### src/rtl/cpu_fetch.sv
// LEGv8 instruction-fetch stage: holds the PC, keeps one imem request in flight,
// registers the returned word for decode, and handles branch redirects and HALT.
module cpu_fetch #(
  parameter int unsigned       ADDR_W   = 64,
  parameter logic [ADDR_W-1:0] RESET_PC = {ADDR_W{1'b0}}
) (
  input  logic              clk,
  input  logic              reset,
  output logic              imem_req,
  output logic [ADDR_W-1:0] imem_addr,
  input  logic [31:0]       imem_rdata,
  input  logic              imem_rvalid,
  output logic [31:0]       inst,
  output logic [10:0]       inst31_21,
  output logic [ADDR_W-1:0] inst_pc,
  output logic              inst_valid,
  input  logic              inst_ready,
  input  logic              branch_taken,
  input  logic [ADDR_W-1:0] branch_target,
  output logic              halted,
  output logic [ADDR_W-1:0] pc
);

  typedef enum logic [1:0] {
    ST_FETCH = 2'd0,
    ST_WAIT  = 2'd1,
    ST_HOLD  = 2'd2,
    ST_HALT  = 2'd3
  } state_t;

  localparam logic [10:0]       HALT_OP    = 11'h7FF;
  localparam logic [ADDR_W-1:0] PC_STEP    = {{(ADDR_W-3){1'b0}}, 3'b100};
  localparam logic [ADDR_W-1:0] ALIGN_MASK = {{(ADDR_W-2){1'b1}}, 2'b00};

  function automatic logic is_halt_op(input logic [31:0] word);
    return (word[31:21] == HALT_OP);
  endfunction

  state_t              state_r, state_s;
  logic [ADDR_W-1:0]   pc_r, pc_s;
  logic [31:0]         inst_r, inst_s;
  logic [ADDR_W-1:0]   inst_pc_r, inst_pc_s;
  logic                inst_valid_r, inst_valid_s;
  logic                halted_r, halted_s;
  logic                discard_r, discard_s;
  logic [ADDR_W-1:0]   target_s;

  assign target_s = branch_target & ALIGN_MASK;

  // Next-state and datapath update; a redirect outranks every other transition
  always_comb begin
    state_s      = state_r;
    pc_s         = pc_r;
    inst_s       = inst_r;
    inst_pc_s    = inst_pc_r;
    inst_valid_s = inst_valid_r;
    halted_s     = halted_r;
    discard_s    = discard_r;
    case (state_r)
      ST_FETCH: begin
        state_s = ST_WAIT;
        if (branch_taken) begin
          // the old-pc request still goes out, so its answer must be dropped
          pc_s      = target_s;
          discard_s = 1'b1;
        end else begin
          discard_s = discard_r;
        end
      end
      ST_WAIT: begin
        if (branch_taken) begin
          pc_s = target_s;
          if (imem_rvalid) begin
            discard_s = 1'b0;
            state_s   = ST_FETCH;
          end else begin
            discard_s = 1'b1;
            state_s   = ST_WAIT;
          end
        end else if (imem_rvalid) begin
          if (discard_r) begin
            discard_s = 1'b0;
            state_s   = ST_FETCH;
          end else if (is_halt_op(imem_rdata)) begin
            halted_s = 1'b1;
            state_s  = ST_HALT;
          end else begin
            inst_s       = imem_rdata;
            inst_pc_s    = pc_r;
            pc_s         = pc_r + PC_STEP;
            inst_valid_s = 1'b1;
            state_s      = ST_HOLD;
          end
        end else begin
          state_s = ST_WAIT;
        end
      end
      ST_HOLD: begin
        if (branch_taken) begin
          pc_s         = target_s;
          inst_valid_s = 1'b0;
          state_s      = ST_FETCH;
        end else if (inst_ready) begin
          inst_valid_s = 1'b0;
          state_s      = ST_FETCH;
        end else begin
          state_s = ST_HOLD;
        end
      end
      ST_HALT: begin
        inst_valid_s = 1'b0;
        halted_s     = 1'b1;
        state_s      = ST_HALT;
      end
      default: begin
        inst_valid_s = 1'b0;
        state_s      = ST_FETCH;
      end
    endcase
  end

  // State and datapath registers
  always_ff @(posedge clk or posedge reset) begin
    if (reset) begin
      state_r      <= ST_FETCH;
      pc_r         <= RESET_PC;
      inst_r       <= 32'd0;
      inst_pc_r    <= {ADDR_W{1'b0}};
      inst_valid_r <= 1'b0;
      halted_r     <= 1'b0;
      discard_r    <= 1'b0;
    end else begin
      state_r      <= state_s;
      pc_r         <= pc_s;
      inst_r       <= inst_s;
      inst_pc_r    <= inst_pc_s;
      inst_valid_r <= inst_valid_s;
      halted_r     <= halted_s;
      discard_r    <= discard_s;
    end
  end

  // Request is a pure decode of the FETCH state, held off while reset is asserted
  assign imem_req   = (state_r == ST_FETCH) && !reset;
  assign imem_addr  = imem_req ? pc_r : {ADDR_W{1'b0}};
  assign inst       = inst_r;
  assign inst31_21  = inst_r[31:21];
  assign inst_pc    = inst_pc_r;
  assign inst_valid = inst_valid_r;
  assign halted     = halted_r;
  assign pc         = pc_r;

endmodule

### config.mk
export PLATFORM = ihp-sg13g2
export DESIGN_NAME = cpu_fetch
export DESIGN_NICKNAME = d
export VERILOG_FILES = /design/src/rtl/cpu_fetch.sv
export SDC_FILE = /design/constraint.sdc
export NUM_CORES = 1
export LEC_CHECK = 0
export BUFFER_PORTS_ARGS = -buffer_cell sg13g2_buf_2
export CORE_ASPECT_RATIO = 0.75
export CORE_MARGIN = 22
export CORE_UTILIZATION = 30
export CTS_CLUSTER_DIAMETER = 120
export CTS_CLUSTER_SIZE = 6
export DETAILED_ROUTE_END_ITERATION = 8
export PLACE_DENSITY = 0.48
export SYNTH_ARGS = -nofsm -noshare
export SYNTH_HDL_FRONTEND = slang
export SYNTH_SLANG_ARGS = --single-unit
### constraint.sdc
create_clock -name clk -period 4.1 [get_ports clk]
set_input_delay 0.82 -clock clk [delete_from_list [all_inputs] [get_ports clk]]
set_output_delay 0.82 -clock clk [all_outputs]
set_load 0.1 [all_outputs]
-- Yosys cells after proc, flatten, opt, wreduce, memory -nomap -nowiden
Cells that the tools add are included.
- flip-flop bits (word level): 165
- input port bits: 101
- output and inout port bits: 238
- word-level logic and storage cells: 71
- add/sub/neg operators: 1
- equal/unequal tests: 15
- multiplexer cells: 32
- bitwise logic cells: 3
- reductions and logical operators: 13
- operator list (operator ; number):
    $mux W64 ; 6
    $pmux W64 S2 ; 1
    $add A64 B3 Y64 const B ; 1
    $mux W1 ; 16
    $reduce_and A5 Y1 ; 3
    $ne A2 B2 Y1 const B ; 6
    $ne A3 B3 Y1 const B ; 4
    $eq A11 B11 Y1 const B ; 1
    $mux W2 ; 5
    $pmux W2 S4 ; 1
    $reduce_and A6 Y1 ; 1
    $reduce_bool A2 Y1 ; 3
    $eq A2 B2 Y1 const B ; 2
    $pmux W1 S2 ; 2
    $not A1 Y1 ; 3
    $pmux W1 S3 ; 1
    $reduce_and A3 Y1 ; 1
    $reduce_bool A3 Y1 ; 1
    $eq A2 B1 Y1 const B ; 1
    $logic_not A2 Y1 ; 1
    $ne A2 B1 Y1 const B ; 1
    $reduce_or A2 Y1 ; 1
    $logic_and A1 B1 Y1 ; 1
    $logic_not A1 Y1 ; 1

-- Depth between registers and ports, before layout
Gate-level depths: netlist of run 1.
- depth after elaboration: 6
- mapped depth: 10
- depth with buffers taken out: 5

-- Worst setup path before layout of run 1
Ideal clock, no wire load.
- path kind: input-to-output
- start: input port reset
- end: output port imem_addr[54]
- arrival time: 1.910 ns
- data required time: 3.280 ns
- path slack: 1.370 ns
- cell stages on the path: 4
- buffers on the path: 2
- cells stage by stage: nor3_1 > buf_1 > buf_1 > and2_1
- longest elaborated chain between the ends: 3
- ends and longest elaborated chain (item ; RTL line ; text):
    from (decl) ; 8 ; input logic reset,
    $logic_not A1 Y1 ; 144 ; assign imem_req = (state_r == ST_FETCH) && !reset;
    $logic_and A1 B1 Y1 ; 144 ;
    via imem_req ; 9 ; output logic imem_req,
    $mux W64 ; 145 ; assign imem_addr = imem_req ? pc_r : {ADDR_W{1'b0}};
    to (decl) ; 10 ; output logic [ADDR_W-1:0] imem_addr,
The timed path passes the listed nets, and every way through them passes these cells.

-- Worst setup path in the final report of run 1
- start: input port reset
- end: output port imem_addr[28]
- longest elaborated chain between the ends: 3
- ends and longest elaborated chain (item ; RTL line):
    $logic_not A1 Y1 ; 144
    $logic_and A1 B1 Y1 ; 144
    $mux W64 ; 145
No other way between the ends.

==> flow_summary.ini, run 1 <==
[global_routing]
grt_max_degree = 17
metal3_usage_pct = 15.45
grt-ovfl-total = 0
grt_pass1_wl_mm = 71.83
gr-usage-metal2_pct = 18.81
use_metal4_pct = 0.1385
grt_use_total_pct = 8.516
antenna_found_initial = 0
grt_pass1_vias = 8928
gr-max-usage-layer = Metal2

[clock_network]
cts_htree_levels = 5
cts-root-buf = buf_8
cts_buffer_depth = 3
ctsHoldBuffers = 0
clkLatencyLatePin_ns = 0.38
cts_tree = built
post_cts_resized = 0
cts_buffers = 49
cts.sinks = 161
post-cts-setup-buffers = 0
path_clk_slew_ns = 0.03

[synthesis]
avgSynthCellArea_um2 = 16.13
synth-warning-count = 1
syn_inst = 991
ys_types = 28
yosys.area.top_type = dfrbpq_1
synth_common_cells = dfrbpq_1 (161), o21ai_1 (110), buf_1 (89)
synthFlopType = dfrbpq_1
synth_seq_cells = 161
ys_seq_area_share_pct = 49.35
synth_area_leaders = dfrbpq_1 (49%), mux2_1 (6.4%), o21ai_1 (6.2%), and2_1 (4.3%), buf_1 (4.0%)
synth.most_common_cell = dfrbpq_1
netlist_area_um2 = 15980
synth_top_area_share_pct = 49.35

[routing]
ant_nets = 0
vias = 8411
wire_per_inst_um = 36.45
drtPass1Iterations = 5
wl_mm = 50.05
drc = 0
drt_iter0_markers = 349
vias_per_cell = 6.126

[place]
place_inst = 1323
pre_cts_ws_ns = 1.204
io_buffers = 330
dp_hpwl_mm = 40.87
place_congestion = 0.6019
dpl-instance-area_um2 = 18830

[worst_setup_path]
worst_setup_path_start_kind = input pin
cp-startpoint = reset
r2r_slack_ns = 1.67
crit_path_max_fanout = 8
r2r.worst_path.cells = 6
worst_r2r_endpoint = pc[59]
endpoint_kind = primary output
critPathArrivalTime_ns = 2.06
r2r-start = pc[35]
worstSetupPathType = in -> out
cp.required_ns = 3.28

[final_layout]
seq_area_um2 = 7887
multiInputGateArea_um2 = 6757
fillers = 3344
post-route-util_pct = 38.84
syn_to_final_growth_pct = 27.24
num_antenna_cells = 0
final_area_um2 = 20340
stdcell_count = 1373
nets = 1475
drive_gt1_share_pct = 28.04

[power_and_ir_drop]
power.switching_mw = 5.221
report.power.total_mw = 10.56
p_leak_nw = 2120
cellPowerDensity_nw_per_um2 = 519.3
ir_drop_v = 0.005780
internal_power_mw = 5.340
power_frac_seq_pct = 34.3
power_frac_comb_pct = 49.4
pwr-share-clk_pct = 16.3
p_sw_share_pct = 49.43

[status]
outcome = finished, violations left
violations = max-fanout violations

[sta]
setup_slack_ns = 1.221
drv_fanout = 1
setup_viol = 0
tns_ns = 0
period_share_pct = 70.23
fmax_ghz = 0.3473
finClkSkew_ns = 0.007549
tightestPinTransition_ns = 0.6014
slew_viol_final = 0
timing.hold.ws_ns = 0.2816
rsz0062_at_grt = no
min_period_ns = 2.879
hold_viol_final = 0
slew_headroom_pct = 76.02

[floorplanning]
tap_cells = 0
dieArea_um2 = 75740
rows = 52
die_y_um = 243.9
die_x_um = 310.5
pin_count = 339
core_area_um2 = 52360
start_util_pct = 30.53

[worst_hold_path]
min_to = halted
hp-class = reg -> reg
hold_start = halted
holdPathStages = 1

[run]
maxCapViolations = 0
worst max-delay path, cell delays in order:
cell	delay (ns)
buf_2	0.07
nor3_1	0.13
buf_1	0.24
buf_1	0.26
buf_1	0.20
and2_1	0.12
buf_2	0.22
cell usage in the layout, fill, tap and decap left out:
cell | netlist | layout
buf_2 | 26 | 331
dfrbpq_1 | 161 | 161
buf_1 | 89 | 121
o21ai_1 | 110 | 110
nand2_1 | 88 | 88
and2_1 | 75 | 75
mux2_1 | 56 | 56
nor2_1 | 51 | 51
inv_1 | 48 | 49
nand4_1 | 34 | 34
a22oi_1 | 34 | 34
a21oi_1 | 33 | 33
buf_8 | 5 | 33
nor4_1 | 28 | 28
nand3_1 | 25 | 25
nor3_1 | 23 | 23
a21o_1 | 21 | 21
nand2b_1 | 20 | 20
and4_1 | 16 | 16
buf_16 | 0 | 16
and3_1 | 15 | 15
or4_1 | 9 | 9
tielo | 1 | 6
a221oi_1 | 5 | 5
nor4_2 | 5 | 5
or2_1 | 3 | 3
or3_1 | 3 | 3
nand3b_1 | 2 | 2
state kept, by name (all words and copies together), names as in the netlist:
name        count
inst_pc        62
inst_valid      1
pc             62
discard_r       1
state_r         2
halted          1
inst           32
how the worst max path moves through the flow:
stage               slack [ns]            end  cells past startpoint
global route              1.08  imem_addr[28]                      7
CTS                       1.20  imem_addr[28]                      7
floorplan                 0.33      discard_r                      1
finish                    1.22  imem_addr[28]                      7
global placement          1.19  imem_addr[23]                      7
detailed placement        1.20  imem_addr[28]                      7
final cells by class:
type	count	area share, %
flip-flops and latches	161	38.78
repair buffers	452	19.08
multi-input cells	656	33.22
tie cells	6	0.2141
clock inverters	1	0.02676
inverters	48	1.285
clock buffers	49	7.395
per-layer routing:
| metal | wire length, um | share of wire (%) | up-vias |
|---|---|---|---|
| Metal5 | 31 | 0.062 | - |
| Metal4 | 832 | 1.7 | 2 |
| Metal3 | 25080 | 50 | 126 |
| Metal2 | 24100 | 48 | 3959 |
| Metal1 | - | - | 4324 |
kinds of logic (layout without fill, tap and decap cells):
kind of cell | count (synthesis) | after routing | synth area share (%)
AND/OR/NAND/NOR | 397 | 397 | 23.36
multiplexers | 56 | 56 | 6.357
buffers and inverters | 173 | 550 | 8.343
other | 1 | 6 | 0.04541
AO/OA/AOI/OAI | 203 | 203 | 12.55
flip-flops | 161 | 161 | 49.35
power by group through the flow:
stage               logic [mW]  clock network [mW]  registers (mW)
floorplan                 1.81                   0            5.91
global placement          5.24                   0            3.64
detailed placement        5.25                   0            3.64
CTS                       5.25                1.74            3.64
global route              5.47                1.82            3.72
finish                    5.22                1.72            3.63
(Power assumes the default switching activity.)
==> run 2, diff against run 1 <==
- PLACE_DENSITY: 0.48 -> 0.5
- clock period: 4.1 -> 2.6 ns (I/O delays scaled with it)
==> run 2 against run 1 <==
Against the previous run:
- the flow still finishes with violations (max-fanout violations)
- clock skew is 0.0017 ns lower
- non-clock buffer count grew 25
- largest power group unchanged
- first-iteration DRC count down 5.4%
- register-to-register slack worse by 1.1 ns
- die area unchanged
- hold slack is essentially flat
- critical path type is now reg -> out
- critical endpoint is now imem_addr[27]
- cell count rose by 1.8%
==> flow_summary.ini, run 2 (same netlist as run 1, synthesis figures left out) <==
[worst_setup_path]
cp.required_ns = 2.08
worst_r2r_endpoint = pc[41]
r2r-start = pc[27]
cp-endpoint = imem_addr[27]
critPathArrivalTime_ns = 1.60
crit_path_max_fanout = 8
r2r.worst_path.cells = 6
cp-startpoint = state_r[0]
worst_setup_path_start_kind = flop
r2r_slack_ns = 0.61
endpoint_kind = primary output
worstSetupPathType = reg -> out

[global_routing]
antenna_found_initial = 0
grt-ovfl-total = 0
grt_pass1_vias = 9126
grt_use_total_pct = 8.688
grt_max_degree = 17
grt_pass1_wl_mm = 73.35

[sta]
tightestPinTransition_ns = 0.4986
hold_viol_final = 0
setup_viol = 0
finClkSkew_ns = 0.005814
tns_ns = 0
fmax_ghz = 0.4727
drv_fanout = 1
rsz0062_at_grt = no
period_share_pct = 81.37
slew_headroom_pct = 80.12
slew_viol_final = 0
min_period_ns = 2.116

[clock_network]
cts_tree = built
cts-root-buf = buf_8
cts.sinks = 161
ctsHoldBuffers = 0
cts_buffers = 49
cts_buffer_depth = 3
post-cts-setup-buffers = 0
clkLatencyLatePin_ns = 0.37
post_cts_resized = 0
cts_htree_levels = 5
path_clk_slew_ns = 0.03

[final_layout]
multiInputGateArea_um2 = 6757
drive_gt1_share_pct = 28.61
nets = 1500
syn_to_final_growth_pct = 30.79
seq_area_um2 = 7887
fillers = 3333
num_antenna_cells = 0
final_area_um2 = 20910
final_common_cell = buf_2
layout_common_cells = buf_2 (331), dfrbpq_1 (161), buf_1 (132)

[worst_hold_path]
hp-class = reg -> reg

[routing]
drtPass1Iterations = 5
drc = 0
wl_mm = 51.34
drt_iter0_markers = 330
wire_per_inst_um = 36.73
ant_nets = 0
vias = 8548
vias_per_cell = 6.114

[status]
violations = max-fanout violations
outcome = finished, violations left

[floorplanning]
dieArea_um2 = 75740
die_x_um = 310.5
core_area_um2 = 52360
rows = 52
pin_count = 339
start_util_pct = 30.53
die_y_um = 243.9
tap_cells = 0

[power_and_ir_drop]
p_leak_nw = 2097
ir_drop_v = 0.01651
cellPowerDensity_nw_per_um2 = 805.0
report.power.total_mw = 16.83

[run]
maxCapViolations = 0

[place]
dp_hpwl_mm = 41.85
dpl-instance-area_um2 = 19400
place_congestion = 0.5946
io_buffers = 330
==> run 2: cell count changes in the layout (fill, tap and decap cells not counted), sizes merged <==
cell,change
buf,+25
==> run 2: critical path, cell delays in order (launching register included) <==
cell and delay, ns:
dfrbpq_1 0.23, nor3_1 0.18, buf_8 0.15, buf_1 0.21, buf_1 0.18, and2_1 0.16
buf_16 0.11
==> run 2: worst min path at each step <==
stage,start,to,slack (ns),cells past startpoint
finish,inst_pc[36],inst_pc[36],0.28,2
global route,imem_rdata[18],inst[18],0.30,2
CTS,halted,halted,0.28,1
detailed placement,inst_pc[20],inst_pc[20],0.27,2
global placement,inst_pc[24],inst_pc[24],0.27,2
floorplan,discard_r,discard_r,0.28,2
==> run 2: per-stage QoR <==
step                hold WS (ns)  setup slack [ns]  util [%]  std cells
detailed placement        0.2749            0.5050     37.04       1348
global placement          0.2739            0.5044     37.04       1348
floorplan                 0.2830            0.4697         -        996
CTS                       0.2829            0.4060     39.93       1398
finish                    0.2814            0.4843     39.93       1398
global route              0.2960            0.3228     39.93       1398
==> run 2: area by class of cell <==
| type | instances | share of cell area (%) |
|---|---|---|
| flip-flops and latches | 161 | 37.72 |
| clock inverters | 1 | 0.02603 |
| tie cells | 6 | 0.2083 |
| multi-input cells | 656 | 32.32 |
| repair buffers | 477 | 21.27 |
| inverters | 48 | 1.258 |
| clock buffers | 49 | 7.194 |
==> run 2: layer usage <==
metal / part of all wire, % / wire length [um] / global-route usage, % / up-vias
Metal2: 49 / 25090 / 19.21 / 4040
Metal4: 1.1 / 579 / 0.05193 / 4
Metal3: 50 / 25560 / 15.76 / 134
Metal1: - / - / - / 4370
Metal5: 0.22 / 115 / 0.06714 / -
==> run 2: where the power goes <==
| part | switching, mW | internal [mW] |
|---|---|---|
| Clock | 0.863 | 1.83 |
| Combinational | 6.67 | 1.76 |
| Sequential | 0.747 | 4.96 |
| Total | 8.28 | 8.55 |
==> run 3, diff against run 2 <==
- PLACE_DENSITY: 0.5 -> 0.48
- clock period: 2.6 -> 2.2 ns (I/O delays scaled with it)
==> run 3 against run 2 <==
Against the previous run:
- the run still ends with max-fanout violations unresolved
- cell count up 1.2%
- sequential share of layout area down 3.1 points
- routed wire length about the same
- power up 22%
- combinational power up 26%
- critical path type unchanged
- critical endpoint is now imem_addr[54]
- largest cell class unchanged
- largest power group unchanged
==> flow_summary.ini, run 3 (same netlist as run 1, synthesis figures left out) <==
[sta]
hold_viol_final = 0
slew_headroom_pct = 80.37
fmax_ghz = 0.5055
tns_ns = 0
period_share_pct = 89.91
tightestPinTransition_ns = 0.4922
min_period_ns = 1.978
drv_fanout = 1
slew_viol_final = 0
setup_slack_ns = 0.2219
rsz0062_at_grt = no
finClkSkew_ns = 0.007223
setup_viol = 0

[floorplanning]
core_area_um2 = 52360
start_util_pct = 30.53
die_y_um = 243.9
rows = 52
pin_count = 339
tap_cells = 0
dieArea_um2 = 75740
die_x_um = 310.5

[clock_network]
cts-root-buf = buf_8
ctsHoldBuffers = 0
cts_buffers = 49
post-cts-setup-buffers = 0
clkLatencyLatePin_ns = 0.38
post_cts_resized = 0
cts_buffer_depth = 3
cts_htree_levels = 5
cts_tree = built
cts.sinks = 161
path_clk_slew_ns = 0.02

[routing]
vias = 8542
drtPass1Iterations = 4
ant_nets = 0
drt_iter0_markers = 318
drc = 0
vias_per_cell = 6.037
wl_mm = 51.32
wire_per_inst_um = 36.27

[status]
outcome = finished, violations left
violations = max-fanout violations

[power_and_ir_drop]
ir_drop_v = 0.01190
cellPowerDensity_nw_per_um2 = 898.9
report.power.total_mw = 20.46
p_leak_nw = 2053

[final_layout]
syn_to_final_growth_pct = 42.37
final_common_cell = buf_2
fillers = 3159
multiInputGateArea_um2 = 6757
seq_area_um2 = 7887
num_antenna_cells = 0
drive_gt1_share_pct = 29.12
nets = 1517
layout_common_cells = buf_2 (292), dfrbpq_1 (161), buf_1 (137)

[place]
dp_hpwl_mm = 42.32
place_congestion = 0.5989
io_buffers = 330
pre_cts_ws_ns = 0.3238

[worst_setup_path]
r2r-start = pc[38]
r2r_slack_ns = 0.38
worst_setup_path_start_kind = flop
worst_r2r_endpoint = pc[52]
r2r.worst_path.cells = 6
critPathArrivalTime_ns = 1.54
crit_path_max_fanout = 7
worstSetupPathType = reg -> out
cp.required_ns = 1.76
endpoint_kind = primary output

[run]
maxCapViolations = 0

[worst_hold_path]
hold_start = imem_rdata[18]
min_to = inst[18]
holdPathStages = 2
hp-class = in -> reg

[global_routing]
grt_max_degree = 17
antenna_found_initial = 0
grt-ovfl-total = 0
grt_pass1_wl_mm = 73.43
grt_pass1_vias = 9142
grt_use_total_pct = 8.742
[run 3: changes by cell type in the layout (fill, tap and decap cells not counted)]
cell	change
buf_1	+5
buf_16	+46
buf_2	-39
buf_4	+4
buf_8	+1
[run 3: worst max-delay path by stage]
stage / start / depth (start not counted) / endpoint / slack [ns]
after floorplan: reset / 1 / discard_r / 0.16
after global placement: imem_rdata[25] / 8 / inst_pc[55] / 0.33
after detailed placement: imem_rdata[25] / 8 / pc[18] / 0.32
after CTS: state_r[0] / 6 / imem_addr[26] / 0.18
after global routing: state_r[0] / 6 / imem_addr[34] / 0.08
final: state_r[0] / 6 / imem_addr[54] / 0.22
[run 3: layout make-up]
type	count	share of cell area [%]
Sequential cell	161	34.66
Multi-Input combinational cell	656	29.69
Timing Repair Buffer	494	27.67
Clock buffer	49	6.609
Inverter	48	1.156
Tie cell	6	0.1913
Clock inverter	1	0.02392
[run 3: metrics by stage]
step / hold WS (ns) / cells / instance area, um^2 / util (%)
after floorplan: 0.2830 / 996 / 16020 / -
after global placement: 0.2724 / 1365 / 21250 / 40.58
after detailed placement: 0.2750 / 1365 / 21250 / 40.58
after CTS: 0.2218 / 1415 / 22760 / 43.46
after global routing: 0.2155 / 1415 / 22760 / 43.46
final: 0.2578 / 1415 / 22760 / 43.46
[run 3: where the power goes]
group          internal (mW)  switching, mW
registers               5.86          0.873
logic                   2.58           7.97
clock network           2.16           1.01
[run 3: worst max-delay path: stages, from the launching register on]
cell      delay (ns)
dfrbpq_1        0.23
nor3_1          0.18
buf_8           0.14
buf_1           0.13
buf_2           0.16
and2_1          0.11
buf_2           0.21
[run 3: metal layers]
metal,GRT usage [%],routed length (um)
Metal2,19.15,24770
Metal3,16.10,26000
Metal4,0,541
Metal5,0,7
